**config.mk**
```make
export PLATFORM = ihp-sg13g2
export DESIGN_NAME = pipe_hazard_ctrl_flat
export DESIGN_NICKNAME = d
export VERILOG_FILES = /design/src/rtl/pipe_hazard_ctrl_pkg.sv /design/src/rtl/pipe_hazard_ctrl_if.sv /design/src/rtl/pipe_hazard_ctrl_hazard_detect.sv /design/src/rtl/pipe_hazard_ctrl.sv /design/src/flat_wrapper.sv
export SDC_FILE = /design/constraint.sdc
export NUM_CORES = 1
export LEC_CHECK = 0
export BUFFER_PORTS_ARGS = -buffer_cell sg13g2_buf_2
export CORE_MARGIN = 20
export CORE_UTILIZATION = 50
export CTS_CLUSTER_SIZE = 6
export DETAILED_ROUTE_END_ITERATION = 7
export HOLD_SLACK_MARGIN = 0.08
export PLACE_DENSITY_LB_ADDON = 0.12
export SKIP_CTS_REPAIR_TIMING = 1
export SLEW_MARGIN = 10
export SYNTH_ARGS = -nofsm -noshare
export SYNTH_HDL_FRONTEND = slang
export SYNTH_SLANG_ARGS = --single-unit
```
**constraint.sdc**
```tcl
create_clock -name clk -period 2.8 [get_ports clk]
set_input_delay 0.56 -clock clk [delete_from_list [all_inputs] [get_ports clk]]
set_output_delay 0.56 -clock clk [all_outputs]
set_load 0.01 [all_outputs]
```
**src/rtl/pipe_hazard_ctrl_pkg.sv**
```systemverilog
`default_nettype none
// ============================================================================
// pipe_hazard_ctrl_pkg : shared types and constants for the pipeline hazard
//                        controller (state encoding, register index width)
// Revision: 1.0
// ============================================================================
package pipe_hazard_ctrl_pkg;

  localparam int REG_IDX_W = 4;

  typedef logic [REG_IDX_W-1:0] reg_idx_t;

  localparam reg_idx_t REG_SP = 4'd13;
  localparam reg_idx_t REG_LR = 4'd14;
  localparam reg_idx_t REG_PC = 4'd15;

  typedef enum logic [0:0] {
    ST_RUN      = 1'b0,
    ST_MEM_WAIT = 1'b1
  } state_t;

endpackage
`default_nettype wire

```
**src/rtl/pipe_hazard_ctrl_if.sv**
```systemverilog
`default_nettype none
// ============================================================================
// pipe_hazard_ctrl_if : pipeline-side bus of the hazard controller
// Revision: 1.0
// ============================================================================
interface pipe_hazard_ctrl_if
  import pipe_hazard_ctrl_pkg::*;
#(
  parameter int CNT_W = 16
) ();

  logic             fwd_en;
  reg_idx_t         id_src1;
  reg_idx_t         id_src2;
  logic             id_src1_vld;
  logic             id_src2_vld;
  reg_idx_t         exe_dest;
  logic             exe_wb_en;
  logic             exe_mem_read;
  reg_idx_t         mem_dest;
  logic             mem_wb_en;
  logic             branch_taken;
  logic             mem_req;
  logic             mem_ready;

  logic             pc_freeze;
  logic             if_id_freeze;
  logic             id_ex_freeze;
  logic             ex_mem_freeze;
  logic             if_id_flush;
  logic             id_ex_flush;
  logic             mem_wb_bubble;
  logic             mem_abort;
  logic             mem_timeout;
  logic [CNT_W-1:0] stall_cnt;
  logic [CNT_W-1:0] flush_cnt;

  modport master (
    output fwd_en, id_src1, id_src2, id_src1_vld, id_src2_vld,
           exe_dest, exe_wb_en, exe_mem_read, mem_dest, mem_wb_en,
           branch_taken, mem_req, mem_ready,
    input  pc_freeze, if_id_freeze, id_ex_freeze, ex_mem_freeze,
           if_id_flush, id_ex_flush, mem_wb_bubble, mem_abort,
           mem_timeout, stall_cnt, flush_cnt
  );

  modport slave (
    input  fwd_en, id_src1, id_src2, id_src1_vld, id_src2_vld,
           exe_dest, exe_wb_en, exe_mem_read, mem_dest, mem_wb_en,
           branch_taken, mem_req, mem_ready,
    output pc_freeze, if_id_freeze, id_ex_freeze, ex_mem_freeze,
           if_id_flush, id_ex_flush, mem_wb_bubble, mem_abort,
           mem_timeout, stall_cnt, flush_cnt
  );

endinterface
`default_nettype wire

```
**src/rtl/pipe_hazard_ctrl_hazard_detect.sv**
```systemverilog
`default_nettype none
// ============================================================================
// hazard_detect : combinational RAW compare of ID sources against in-flight
//                 destinations; fwd_en narrows the check to load-use only
// Revision: 1.0
// ============================================================================
module hazard_detect
  import pipe_hazard_ctrl_pkg::*;
(
  input  logic     fwd_en,
  input  reg_idx_t src1,
  input  reg_idx_t src2,
  input  logic     src1_vld,
  input  logic     src2_vld,
  input  reg_idx_t exe_dest,
  input  logic     exe_wb_en,
  input  logic     exe_mem_read,
  input  reg_idx_t mem_dest,
  input  logic     mem_wb_en,
  output logic     hazard
);

  logic w_src1_match;
  logic w_src2_match;

  // With forwarding only a load result is still unavailable to the next instruction
  function automatic logic dest_conflict(
    input logic     fwd,
    input reg_idx_t src,
    input reg_idx_t e_dest,
    input logic     e_wb,
    input logic     e_ld,
    input reg_idx_t m_dest,
    input logic     m_wb
  );
    if (fwd) begin
      return e_ld && (e_dest == src);
    end
    return (e_wb && (e_dest == src)) || (m_wb && (m_dest == src));
  endfunction

  always_comb begin
    w_src1_match = src1_vld &&
                   dest_conflict(fwd_en, src1, exe_dest, exe_wb_en,
                                 exe_mem_read, mem_dest, mem_wb_en);
    w_src2_match = src2_vld &&
                   dest_conflict(fwd_en, src2, exe_dest, exe_wb_en,
                                 exe_mem_read, mem_dest, mem_wb_en);
    hazard       = w_src1_match || w_src2_match;
  end

endmodule
`default_nettype wire

```
**src/rtl/pipe_hazard_ctrl.sv**
```systemverilog
`default_nettype none
// ============================================================================
// pipe_hazard_ctrl : pipeline register sequencing - RAW stall, branch flush,
//                    MEM wait freeze with watchdog abort, perf counters
// Revision: 1.0
// ============================================================================
module pipe_hazard_ctrl
  import pipe_hazard_ctrl_pkg::*;
#(
  parameter int CNT_W    = 16,
  parameter int MAX_WAIT = 63
) (
  input  logic               clk,
  input  logic               rst,
  pipe_hazard_ctrl_if.slave  bus
);

  localparam int WAIT_W = $clog2(MAX_WAIT + 1);

  state_t            r_state;
  state_t            w_state_nxt;
  logic [WAIT_W-1:0] r_wait_cnt;
  logic [WAIT_W-1:0] w_wait_cnt_nxt;
  logic [WAIT_W-1:0] w_cnt_base;
  logic              r_timeout;
  logic [CNT_W-1:0]  r_stall_cnt;
  logic [CNT_W-1:0]  r_flush_cnt;

  logic w_hazard;
  logic w_mem_wait;
  logic w_abort;
  logic w_pc_freeze;
  logic w_if_id_freeze;
  logic w_id_ex_freeze;
  logic w_ex_mem_freeze;
  logic w_if_id_flush;
  logic w_id_ex_flush;
  logic w_mem_wb_bubble;

  hazard_detect u_hazard_detect (
    .fwd_en       (bus.fwd_en),
    .src1         (bus.id_src1),
    .src2         (bus.id_src2),
    .src1_vld     (bus.id_src1_vld),
    .src2_vld     (bus.id_src2_vld),
    .exe_dest     (bus.exe_dest),
    .exe_wb_en    (bus.exe_wb_en),
    .exe_mem_read (bus.exe_mem_read),
    .mem_dest     (bus.mem_dest),
    .mem_wb_en    (bus.mem_wb_en),
    .hazard       (w_hazard)
  );

  always_ff @(posedge clk) begin
    if (rst) begin
      r_state <= ST_RUN;
    end else begin
      r_state <= w_state_nxt;
    end
  end

  // Priority mux: memory wait beats branch flush beats RAW stall
  always_comb begin
    w_pc_freeze     = 1'b0;
    w_if_id_freeze  = 1'b0;
    w_id_ex_freeze  = 1'b0;
    w_ex_mem_freeze = 1'b0;
    w_if_id_flush   = 1'b0;
    w_id_ex_flush   = 1'b0;
    w_mem_wb_bubble = 1'b0;
    w_abort         = 1'b0;
    w_state_nxt     = ST_RUN;
    w_wait_cnt_nxt  = '0;
    w_cnt_base      = (r_state == ST_MEM_WAIT) ? r_wait_cnt : '0;
    w_mem_wait      = bus.mem_req && !bus.mem_ready;

    if (rst) begin
      w_state_nxt = ST_RUN;
    end else if (w_mem_wait && (w_cnt_base >= WAIT_W'(MAX_WAIT - 1))) begin
      w_abort         = 1'b1;
      w_mem_wb_bubble = 1'b1;
    end else if (w_mem_wait) begin
      w_pc_freeze     = 1'b1;
      w_if_id_freeze  = 1'b1;
      w_id_ex_freeze  = 1'b1;
      w_ex_mem_freeze = 1'b1;
      w_mem_wb_bubble = 1'b1;
      w_state_nxt     = ST_MEM_WAIT;
      w_wait_cnt_nxt  = w_cnt_base + WAIT_W'(1);
    end else if (bus.branch_taken) begin
      w_if_id_flush = 1'b1;
      w_id_ex_flush = 1'b1;
    end else if (w_hazard) begin
      w_pc_freeze    = 1'b1;
      w_if_id_freeze = 1'b1;
      w_id_ex_flush  = 1'b1;
    end
  end

  always_ff @(posedge clk) begin
    if (rst) begin
      r_wait_cnt  <= '0;
      r_timeout   <= 1'b0;
      r_stall_cnt <= '0;
      r_flush_cnt <= '0;
    end else begin
      r_wait_cnt <= w_wait_cnt_nxt;
      r_timeout  <= r_timeout | w_abort;
      if (w_pc_freeze && (r_stall_cnt != {CNT_W{1'b1}})) begin
        r_stall_cnt <= r_stall_cnt + CNT_W'(1);
      end
      if (w_if_id_flush && (r_flush_cnt != {CNT_W{1'b1}})) begin
        r_flush_cnt <= r_flush_cnt + CNT_W'(1);
      end
    end
  end

  assign bus.pc_freeze     = w_pc_freeze;
  assign bus.if_id_freeze  = w_if_id_freeze;
  assign bus.id_ex_freeze  = w_id_ex_freeze;
  assign bus.ex_mem_freeze = w_ex_mem_freeze;
  assign bus.if_id_flush   = w_if_id_flush;
  assign bus.id_ex_flush   = w_id_ex_flush;
  assign bus.mem_wb_bubble = w_mem_wb_bubble;
  assign bus.mem_abort     = w_abort;
  assign bus.mem_timeout   = r_timeout;
  assign bus.stall_cnt     = r_stall_cnt;
  assign bus.flush_cnt     = r_flush_cnt;

endmodule
`default_nettype wire

```
**src/flat_wrapper.sv**
```systemverilog
// flat-port wrapper written by rule: the top's interface ports become plain ports
module pipe_hazard_ctrl_flat import pipe_hazard_ctrl_pkg::*;
#(
  parameter int CNT_W    = 16,
  parameter int MAX_WAIT = 63
)
  (clk, rst, bus_fwd_en, bus_id_src1, bus_id_src2, bus_id_src1_vld, bus_id_src2_vld, bus_exe_dest, bus_exe_wb_en, bus_exe_mem_read, bus_mem_dest, bus_mem_wb_en, bus_branch_taken, bus_mem_req, bus_mem_ready, bus_pc_freeze, bus_if_id_freeze, bus_id_ex_freeze, bus_ex_mem_freeze, bus_if_id_flush, bus_id_ex_flush, bus_mem_wb_bubble, bus_mem_abort, bus_mem_timeout, bus_stall_cnt, bus_flush_cnt);
  pipe_hazard_ctrl_if #(.CNT_W(CNT_W)) bus_i ();
  input  logic clk;
  input  logic rst;
  input wire logic [$bits(bus_i.fwd_en)-1:0] bus_fwd_en;
  input wire logic [$bits(bus_i.id_src1)-1:0] bus_id_src1;
  input wire logic [$bits(bus_i.id_src2)-1:0] bus_id_src2;
  input wire logic [$bits(bus_i.id_src1_vld)-1:0] bus_id_src1_vld;
  input wire logic [$bits(bus_i.id_src2_vld)-1:0] bus_id_src2_vld;
  input wire logic [$bits(bus_i.exe_dest)-1:0] bus_exe_dest;
  input wire logic [$bits(bus_i.exe_wb_en)-1:0] bus_exe_wb_en;
  input wire logic [$bits(bus_i.exe_mem_read)-1:0] bus_exe_mem_read;
  input wire logic [$bits(bus_i.mem_dest)-1:0] bus_mem_dest;
  input wire logic [$bits(bus_i.mem_wb_en)-1:0] bus_mem_wb_en;
  input wire logic [$bits(bus_i.branch_taken)-1:0] bus_branch_taken;
  input wire logic [$bits(bus_i.mem_req)-1:0] bus_mem_req;
  input wire logic [$bits(bus_i.mem_ready)-1:0] bus_mem_ready;
  output wire logic [$bits(bus_i.pc_freeze)-1:0] bus_pc_freeze;
  output wire logic [$bits(bus_i.if_id_freeze)-1:0] bus_if_id_freeze;
  output wire logic [$bits(bus_i.id_ex_freeze)-1:0] bus_id_ex_freeze;
  output wire logic [$bits(bus_i.ex_mem_freeze)-1:0] bus_ex_mem_freeze;
  output wire logic [$bits(bus_i.if_id_flush)-1:0] bus_if_id_flush;
  output wire logic [$bits(bus_i.id_ex_flush)-1:0] bus_id_ex_flush;
  output wire logic [$bits(bus_i.mem_wb_bubble)-1:0] bus_mem_wb_bubble;
  output wire logic [$bits(bus_i.mem_abort)-1:0] bus_mem_abort;
  output wire logic [$bits(bus_i.mem_timeout)-1:0] bus_mem_timeout;
  output wire logic [$bits(bus_i.stall_cnt)-1:0] bus_stall_cnt;
  output wire logic [$bits(bus_i.flush_cnt)-1:0] bus_flush_cnt;
  assign bus_i.fwd_en = bus_fwd_en;
  assign bus_i.id_src1 = bus_id_src1;
  assign bus_i.id_src2 = bus_id_src2;
  assign bus_i.id_src1_vld = bus_id_src1_vld;
  assign bus_i.id_src2_vld = bus_id_src2_vld;
  assign bus_i.exe_dest = bus_exe_dest;
  assign bus_i.exe_wb_en = bus_exe_wb_en;
  assign bus_i.exe_mem_read = bus_exe_mem_read;
  assign bus_i.mem_dest = bus_mem_dest;
  assign bus_i.mem_wb_en = bus_mem_wb_en;
  assign bus_i.branch_taken = bus_branch_taken;
  assign bus_i.mem_req = bus_mem_req;
  assign bus_i.mem_ready = bus_mem_ready;
  assign bus_pc_freeze = bus_i.pc_freeze;
  assign bus_if_id_freeze = bus_i.if_id_freeze;
  assign bus_id_ex_freeze = bus_i.id_ex_freeze;
  assign bus_ex_mem_freeze = bus_i.ex_mem_freeze;
  assign bus_if_id_flush = bus_i.if_id_flush;
  assign bus_id_ex_flush = bus_i.id_ex_flush;
  assign bus_mem_wb_bubble = bus_i.mem_wb_bubble;
  assign bus_mem_abort = bus_i.mem_abort;
  assign bus_mem_timeout = bus_i.mem_timeout;
  assign bus_stall_cnt = bus_i.stall_cnt;
  assign bus_flush_cnt = bus_i.flush_cnt;
  pipe_hazard_ctrl #(.CNT_W(CNT_W), .MAX_WAIT(MAX_WAIT)) u_core (.clk(clk), .rst(rst), .bus(bus_i));
endmodule
```
==> run_results.csv, run 1 <==
group,metric,value,unit
run_status,status,"completed",
logic_synthesis,synth_ff_type,"dfrbpq_1",
sta,rsz0062_at_grt,"false",
worst_setup_path,cp-end-kind,"output port",
routing,avgViaCountPerCell,5.44,
grt,grt_max_degree,9,
logic_synthesis,synth_top_area_cell,"dfrbpq_1",
cts,clk_path_buf_depth,2,
hold_path,holdPathStages,2,
cts,cts_max_level,3,
hold_path,hp-start,"u_core.bus.flush_cnt[10]",
placed_design,io_buffers,67,
cts,clock-root-buffer,"buf_4",
sta,finalHoldViolCount,0,
sta,drv_slew,0,
floorplanning,fp.dieW,133,um
logic_synthesis,ys_ff_latch,40,
sta,tns,0,ps
worst_setup_path,cp.depth,7,
placed_design,globalplace.congestion,0.516,
pwr,p_per_area,204,nW/um^2
sta,drv_fanout,0,
grt,first_global_vias,2097,
cts,worstSkewPairLatency,220,ps
logic_synthesis,synth_cell_types,29,
worst_setup_path,cp_cell_sequence,"buf_2 -> xor2_1 -> nor4_1 -> a22oi_1 -> a21o_1 -> nand2_1 -> buf_2",
sta,skew,2.82,ps
worst_setup_path,rr_worst_depth,7,
sta,period_needed,1990,ps
pwr,ir_worst_vdd,3.70,mV
grt,grt_pass1_wl,13.3,mm
floorplanning,core-area,8050,sq um
placed_design,dpl.hpwl,6.95,mm
routing,first_iter_violations,121,
routing,dr_total_vias,2082,
worst_setup_path,slowest_stage,"a21o_1",
worst_setup_path,path_buf_inv,2,
worst_setup_path,path_common_cell,"buf_2",
worst_setup_path,cp_max_fo,6,
run,maxCapViolCount,0,
worst_setup_path,critical-path-top-delay-family,"compound AO/OA/AOI/OAI gates",
routing,drt_wl_total,8.43,mm
floorplanning,dieArea,17700,sq um
worst_setup_path,startpoint_type,"input pin",
final_layout,num_antenna_cells,0,
worst_setup_path,cp_slowest_stage_delay,200,ps
final_layout,num-fill-cells,422,
logic_synthesis,yosysSeqAreaShare,45.2,%
hold_path,hp-class,"flip-flop to flip-flop",
worst_setup_path,path_class,"input pin to output port",
routing,wl_per_cell,22.0,um
final_layout,layout.nets,412,
sta,slew-limit-headroom,86.0,%
pwr,p_leak,0.192,uW
final_layout,fin_util,66.1,%
logic_synthesis,yosysMostFrequentCell,"dfrbpq_1",
floorplanning,row_count,23,
grt,grt_remaining_overflow,0,
cts,cts_tree,"done",
floorplanning,n_tap_cell,0,
logic_synthesis,syn_area_per_cell,16.0,sq um
sta,tightest_slew,350,ps
logic_synthesis,syn_area,4330,sq um
worst_setup_path,timing.rr.start,"u_core.r_wait_cnt[1]",
routing,first_pass_iters,4,
floorplanning,start_util,53.8,%
sta,fin_crit_sh,71.2,%
floorplanning,ios,68,
worst_setup_path,crit_path_start,"bus_id_src2[0]",
floorplanning,die-height,133,um
final_layout,drive_above_1_share,20.9,%
worst_setup_path,required,2240,ps
logic_synthesis,synth_top_cell_area_share,45.2,%
sta,setup_ws,805,ps
logic_synthesis,yosys-top-cells-count,"dfrbpq_1, nor2_1, xor2_1",
routing,route.detailed.drc,0,
cts,cts_sinks,40,
sta,max_freq,501,MHz
cts,cts.clk_slew.worst_paths,40,ps
placed_design,pre_cts_ws,794,ps
logic_synthesis,yosysWarningCount,1,
routing,ant_nets,0,
logic_synthesis,synth_cells,271,
logic_synthesis,synth.area.top_cells,"dfrbpq_1, xor2_1, nor2_1",
final_layout,area_growth_syn_to_layout,22.9,%
cts,cts_buffers,9,
grt,antenna_found_initial,0,
grt,grt_usage,6.73,%
sta,finalSetupViolations,0,
worst_setup_path,cp.arrival,1430,ps
## worst paths after layout
kind,endpoint,slack (ps)
worst max-delay path,bus_pc_freeze,810
worst min register to register,u_core.bus.flush_cnt[10],310
worst min-delay path,u_core.bus.flush_cnt[10],310
worst max register to register,u_core.bus.stall_cnt[7],1250
## layout by cell type (no fill, tap or decap), drive strengths merged
cell type	n
nand3	19
a221oi	1
xor2	23
nand2	17
nand2b	2
nor2b	13
a21oi	23
nor4	4
inv	12
tiehi	40
nor2	34
nand3b	9
mux2	13
xnor2	6
o21ai	4
nand4	9
a22oi	2
a21o	4
nor3	8
buf	85
and4	8
dfrbpq	40
and2	5
and3	2
## registers in the layout, indices dropped and copies added, names as in the netlist
signal / flops
u_core.bus.flush_cnt: 16
u_core.r_state: 1
u_core.r_wait_cnt: 6
u_core.bus.stall_cnt: 16
u_core.bus.mem_timeout: 1
## through the flow
stage,power [uW],instance area [sq um],instances,hold WS (ps)
after floorplan,828,4610,310,280
after global placement,857,5190,374,292
after detailed placement,858,5190,374,291
after CTS,1090,5320,383,314
after global routing,1120,5320,383,339
final,1090,5320,383,312
## worst min-delay path: cells and delay by family, from the launching register on
kind	cells	cell delay, ps
and+or+nand+nor	1	30
DFF	1	200
AOI/OAI and AO/OA	1	50
## cell type report
class	instances	area, sq um	area share [%]
Inverter	12	67.1	1.26
Clock buffer	9	131	2.45
Multi-Input combinational cell	206	2200	41.4
Sequential cell	40	1960	36.8
Timing Repair Buffer	76	673	12.6
Tie cell	40	290	5.46
## cell families (layout without fill, tap and decap cells)
| group | after synthesis | after routing | synth area share [%] |
|---|---|---|---|
| other | 1 | 40 | 0.168 |
| XOR/XNOR | 29 | 29 | 9.72 |
| multiplexers | 13 | 13 | 5.45 |
| buffers and inverters | 24 | 97 | 3.77 |
| AND/OR/NAND/NOR | 130 | 130 | 27.9 |
| AO/OA/AOI/OAI | 34 | 34 | 7.79 |
| flip-flops | 40 | 40 | 45.2 |
## layer usage
layer | wire length, um | GRT usage, % | vias up
Metal1 | - | - | 1148
Metal2 | 4990 | 19.2 | 884
Metal3 | 3190 | 8.96 | 50
Metal4 | 256 | 0.133 | 0
Metal5 | 0 | 0 | -
## power by group
part | switching (uW) | internal [uW]
Clock | 118 | 118
Sequential | 4.10 | 777
Combinational | 37.7 | 31.3
Total | 160 | 926
Power figures use the tool's default switching activity.
==> run 2: changes to the inputs <==
--- a/config.mk
+++ b/config.mk
@@ -5,6 +5,7 @@
 export SDC_FILE = /design/constraint.sdc
 export NUM_CORES = 1
 export LEC_CHECK = 0
+export ABC_AREA = 1
 export BUFFER_PORTS_ARGS = -buffer_cell sg13g2_buf_2
 export CORE_MARGIN = 20
 export CORE_UTILIZATION = 50
==> constraint.sdc (replaced) <==
create_clock -name clk -period 2.1 [get_ports clk]
set_input_delay 0.42 -clock clk [delete_from_list [all_inputs] [get_ports clk]]
set_output_delay 0.42 -clock clk [all_outputs]
set_load 0.01 [all_outputs]
==> run 2 against run 1 <==
Compared with the run above: area after synthesis grew 0.88%; total power grew 37%; critical path type is now flip-flop to flip-flop; setup slack lost 620 ps; largest power group unchanged; largest cell class unchanged; critical path depth grew 7.
==> run_results.csv, run 2 <==
group,metric,value,unit
sta,tns,0,ps
floorplanning,dieArea,17800,sq um
sta,setup_ws,182,ps
cts,cts_sinks,40,
final_layout,layout.nets,456,
worst_setup_path,startpoint_type,"flip-flop",
sta,slew-limit-headroom,91.0,%
cts,clk_path_buf_depth,2,
sta,finalHoldViolCount,0,
sta,tightest_slew,226,ps
final_layout,num-fill-cells,492,
routing,avgViaCountPerCell,5.26,
run_status,status,"completed",
grt,grt_usage,6.87,%
routing,first_iter_violations,104,
placed_design,dpl.hpwl,7.15,mm
sta,max_freq,521,MHz
logic_synthesis,synth-compound-area-share,9.05,%
sta,drv_fanout,0,
final_layout,num_antenna_cells,0,
grt,antenna_found_initial,0,
routing,first_pass_iters,4,
logic_synthesis,synth_top_area_cell,"dfrbpq_1",
worst_setup_path,cp_max_fo,7,
logic_synthesis,synth_mux_area_share,0,%
sta,period_needed,1920,ps
final_layout,fin_util,63.7,%
worst_setup_path,required,2190,ps
logic_synthesis,ys_ff_latch,40,
pwr,p_leak,0.206,uW
logic_synthesis,syn_area,4370,sq um
placed_design,globalplace.congestion,0.542,
logic_synthesis,synth_cell_types,30,
floorplanning,fp.dieW,133,um
floorplanning,start_util,51.7,%
sta,fin_hold_ws,290,ps
worst_setup_path,path_class,"flip-flop to flip-flop",
cts,cts_max_level,3,
worst_setup_path,crit_path_start,"u_core.bus.flush_cnt[1]",
routing,dr_total_vias,2244,
grt,grt_remaining_overflow,0,
placed_design,io_buffers,67,
worst_setup_path,cp-end-kind,"flip-flop",
final_layout,layout_commonest_cell,"buf_2",
logic_synthesis,synth_xor_area_share,6.98,%
grt,first_global_vias,2142,
final_layout,drive_above_1_share,23.0,%
run,maxCapViolCount,0,
hold_path,holdPathStages,1,
pwr,p_per_area,277,nW/um^2
logic_synthesis,syn_area_per_cell,14.3,sq um
logic_synthesis,yosysSeqAreaShare,44.9,%
floorplanning,n_tap_cell,0,
routing,ant_nets,0,
floorplanning,core-area,8450,sq um
routing,wl_per_cell,20.2,um
logic_synthesis,synth_cells,306,
cts,worstSkewPairLatency,220,ps
sta,drv_slew,0,
grt,grt_max_degree,9,
logic_synthesis,yosys-top-cells-count,"nand2_1, dfrbpq_1, nor2_1",
cts,cts_tree,"done",
sta,fin_crit_sh,91.3,%
final_layout,area_growth_syn_to_layout,23.1,%
floorplanning,row_count,24,
sta,rsz0062_at_grt,"false",
logic_synthesis,synth-simple-area-share,31.6,%
worst_setup_path,cp.arrival,2010,ps
routing,drt_wl_total,8.64,mm
logic_synthesis,synth.area.top_cells,"dfrbpq_1, nand2_1, nor2_1",
cts,cts.clk_slew.worst_paths,40,ps
logic_synthesis,yosysMostFrequentCell,"nand2_1",
final_layout,mostFrequentLayoutCells,"buf_2, nand2_1, dfrbpq_1, tiehi, nor2_1",
hold_path,hp-class,"flip-flop to flip-flop",
sta,skew,3.63,ps
logic_synthesis,synth_comb_area_leader,"simple AND/OR/NAND/NOR gates",
grt,grt_pass1_wl,13.4,mm
sta,finalSetupViolations,0,
logic_synthesis,yosysWarningCount,1,
logic_synthesis,synth_top_cell_area_share,44.9,%
cts,clock-root-buffer,"buf_4",
worst_setup_path,timing.rr.start,"u_core.bus.flush_cnt[1]",
floorplanning,die-height,133,um
pwr,ir_worst_vdd,2.60,mV
worst_setup_path,rr_worst_depth,14,
logic_synthesis,synth_ff_type,"dfrbpq_1",
routing,route.detailed.drc,0,
hold_path,hp-start,"u_core.r_wait_cnt[0]",
cts,cts_buffers,9,
placed_design,pre_cts_ws,233,ps
floorplanning,ios,68,
[run 2: worst paths after layout]
path | slack [ps] | endpoint
worst max-delay path | 180 | u_core.bus.flush_cnt[5]
worst min-delay path | 290 | u_core.r_wait_cnt[0]
worst max register to register | 180 | u_core.bus.flush_cnt[5]
worst min register to register | 290 | u_core.r_wait_cnt[0]
[run 2: metrics by stage]
stage	std cells	area, sq um	power, uW
after floorplan	345	4650	1130
after global placement	418	5250	1170
after detailed placement	418	5250	1180
after CTS	427	5380	1500
after global routing	427	5380	1540
final	427	5380	1490
[run 2: critical path, stage by stage (launching register included)]
cell	delay, ps
dfrbpq_1	210
nand2_2	70
nor2b_2	80
nand4_1	180
nor2_2	130
nand2_2	100
nor2_2	80
nand3_1	180
nor3_2	140
nand3_1	130
buf_1	160
buf_1	140
nand2_1	60
nor2b_1	50
nor3_2	90
[run 2: final cells by class]
| type | instances | area (sq um) | area share (%) |
|---|---|---|---|
| multi-input cells | 221 | 2080 | 38.7 |
| flip-flops and latches | 40 | 1960 | 36.4 |
| repair buffers | 83 | 724 | 13.5 |
| tie cells | 40 | 290 | 5.40 |
| inverters | 34 | 194 | 3.61 |
| clock buffers | 9 | 131 | 2.43 |
[run 2: cells by family after synthesis]
logic type / Yosys count
other cells: 1
buf+inv: 44
xor+xnor: 21
flops: 40
simple gates: 158
compound gates: 42
[run 2: power by group]
part,switching [uW],internal (uW)
Combinational,66.3,48.2
Clock,167,157
Sequential,7.76,1040
Total,241,1250
[run 2: metal layers]
metal | track usage (%) | routed length [um]
Metal2 | 19.0 | 4860
Metal3 | 9.70 | 3570
Metal4 | 0 | 208
Metal5 | 0 | 0
==> run 3: changes to the inputs <==
--- a/config.mk
+++ b/config.mk
@@ -13,6 +13,7 @@
 export DETAILED_ROUTE_END_ITERATION = 7
 export HOLD_SLACK_MARGIN = 0.08
 export PLACE_DENSITY_LB_ADDON = 0.12
+export SETUP_SLACK_MARGIN = 0.2
 export SKIP_CTS_REPAIR_TIMING = 1
 export SLEW_MARGIN = 10
 export SYNTH_ARGS = -nofsm -noshare
==> run 3 against run 2 <==
Compared with the run above: core utilization increased by 1.1 points; first-iteration DRC count increased by 3.8%; global-route usage unchanged; die area unchanged; maximum frequency increased by 3.1%; sequential power about the same.
==> run_results.csv, run 3 (synthesis gave the netlist of run 2 again) <==
group,metric,value,unit
sta,rsz0062_at_grt,"true",
floorplanning,die-height,133,um
grt,grt_usage,6.87,%
run,maxCapViolCount,0,
floorplanning,fp.dieW,133,um
worst_setup_path,cp.arrival,1950,ps
worst_setup_path,cp-endpoint,"u_core.bus.flush_cnt[5]",
worst_setup_path,cp_slowest_stage_delay,200,ps
pwr,p_leak,0.202,uW
sta,tightest_slew,206,ps
grt,grt_remaining_overflow,0,
sta,period_needed,1860,ps
sta,tns,0,ps
floorplanning,dieArea,17800,sq um
routing,route.detailed.drc,0,
placed_design,dpl.hpwl,7.15,mm
routing,avgViaCountPerCell,5.23,
routing,first_iter_violations,108,
sta,finalHoldViolCount,0,
grt,grt_pass1_wl,13.4,mm
cts,cts_buffers,9,
worst_setup_path,rrSetupSlack,240,ps
final_layout,multi_input_area,2080,sq um
final_layout,area_growth_syn_to_layout,25.2,%
worst_setup_path,cp-end-kind,"flip-flop",
cts,cts_sinks,40,
worst_setup_path,slowest_stage,"dfrbpq_2",
worst_setup_path,path_class,"flip-flop to flip-flop",
floorplanning,core-area,8450,sq um
cts,cts_tree,"done",
placed_design,io_buffers,67,
pwr,p_per_area,272,nW/um^2
floorplanning,row_count,24,
worst_setup_path,cp_cell_sequence,"nand2_2 -> nor2b_2 -> nand4_1 -> nor2_2 -> nand2_2 -> nor2_2 -> nand3_1 -> nor3_2 -> nand3_1 -> buf_2 -> buf_2 -> nand2_1 -> nor2b_1 -> nor3_2",
routing,ant_nets,0,
routing,wl_per_cell,20.3,um
sta,drv_fanout,0,
floorplanning,start_util,51.7,%
routing,route.metal3.wl,3.60,mm
cts,worstSkewPairLatency,220,ps
worst_setup_path,startpoint_type,"flip-flop",
grt,antenna_found_initial,0,
placed_design,globalplace.congestion,0.542,
final_layout,layout_commonest_cell,"buf_2",
worst_setup_path,crit_path_start,"u_core.bus.flush_cnt[1]",
sta,fin_crit_sh,88.6,%
final_layout,fin_util,64.8,%
worst_setup_path,timing.rr.start,"u_core.bus.flush_cnt[1]",
cts,cts.clk_slew.worst_paths,40,ps
sta,skew,4.41,ps
final_layout,drive_above_1_share,23.8,%
routing,wl_metal2,4.99,mm
worst_setup_path,cp_max_fo,6,
routing,dr_total_vias,2287,
floorplanning,n_tap_cell,0,
sta,slew-limit-headroom,91.8,%
pwr,ir_worst_vdd,2.60,mV
final_layout,layout.nets,466,
sta,max_freq,537,MHz
hold_path,hp-class,"flip-flop to flip-flop",
cts,clock-root-buffer,"buf_4",
run_status,status,"completed",
worst_setup_path,required,2190,ps
worst_setup_path,r2r-end,"u_core.bus.flush_cnt[5]",
final_layout,regArea,1960,sq um
routing,metal4WireLength,262,um
sta,finalSetupViolations,0,
worst_setup_path,rr_worst_depth,14,
grt,first_global_vias,2142,
final_layout,num-fill-cells,484,
grt,grt_max_degree,9,
cts,clk_path_buf_depth,2,
cts,cts_max_level,3,
final_layout,mostFrequentLayoutCells,"buf_2, nand2_1, tiehi, dfrbpq_1, nor2_1",
routing,drt_wl_total,8.86,mm
sta,drv_slew,0,
routing,first_pass_iters,4,
final_layout,num_antenna_cells,0,
floorplanning,ios,68,
## run 3: changes by cell type in the layout (fill, tap and decap cells not counted), sizes merged
cell	before	now
buf	92	102
## run 3: final cells by class
| cell class | instances | area share [%] |
|---|---|---|
| multi-input combinational | 221 | 38.1 |
| clock buffer | 9 | 2.39 |
| timing repair buffer | 93 | 14.8 |
| tie | 40 | 5.31 |
| sequential | 40 | 35.9 |
| inverter | 34 | 3.55 |
## run 3: per-stage QoR
stage | hold WS, ps | worst slack (ps) | total power (uW) | std cells | instance area, sq um
after floorplan | 266 | 456 | 1130 | 345 | 4650
after global placement | 284 | 274 | 1170 | 418 | 5250
after detailed placement | 280 | 233 | 1180 | 418 | 5250
after CTS | 293 | 192 | 1500 | 427 | 5380
after global routing | 313 | 140 | 1540 | 437 | 5470
final | 291 | 239 | 1490 | 437 | 5470
## run 3: worst min-delay path by stage
| stage | startpoint | endpoint | slack (ps) | cells after the start |
|---|---|---|---|---|
| floorplan | u_core.r_wait_cnt[0] | u_core.r_wait_cnt[0] | 270 | 1 |
| global placement | u_core.r_wait_cnt[0] | u_core.r_wait_cnt[0] | 280 | 1 |
| detailed placement | u_core.r_wait_cnt[0] | u_core.r_wait_cnt[0] | 280 | 1 |
| CTS | u_core.r_wait_cnt[0] | u_core.r_wait_cnt[0] | 290 | 1 |
| global route | u_core.r_wait_cnt[0] | u_core.r_wait_cnt[0] | 310 | 1 |
| finish | u_core.r_wait_cnt[0] | u_core.r_wait_cnt[0] | 290 | 1 |
## run 3: where the power goes
part / total, uW / switching, uW / internal (uW)
sequential: 1050 / 7.82 / 1040
combinational: 115 / 66.8 / 48.3
clock: 325 / 167 / 157
## run 3: routing by layer
layer	GRT usage [%]	part of all wire (%)	up-vias
Metal1	-	-	1248
Metal4	0	3.0	0
Metal2	19.0	56	987
Metal3	9.70	41	52
Metal5	0	0	-
## run 3: critical path: cells and delay by family, from the launching register on
kind                   cells  cell delay, ps
buffers and inverters      2             220
DFF                        1             200
and+or+nand+nor           12            1320
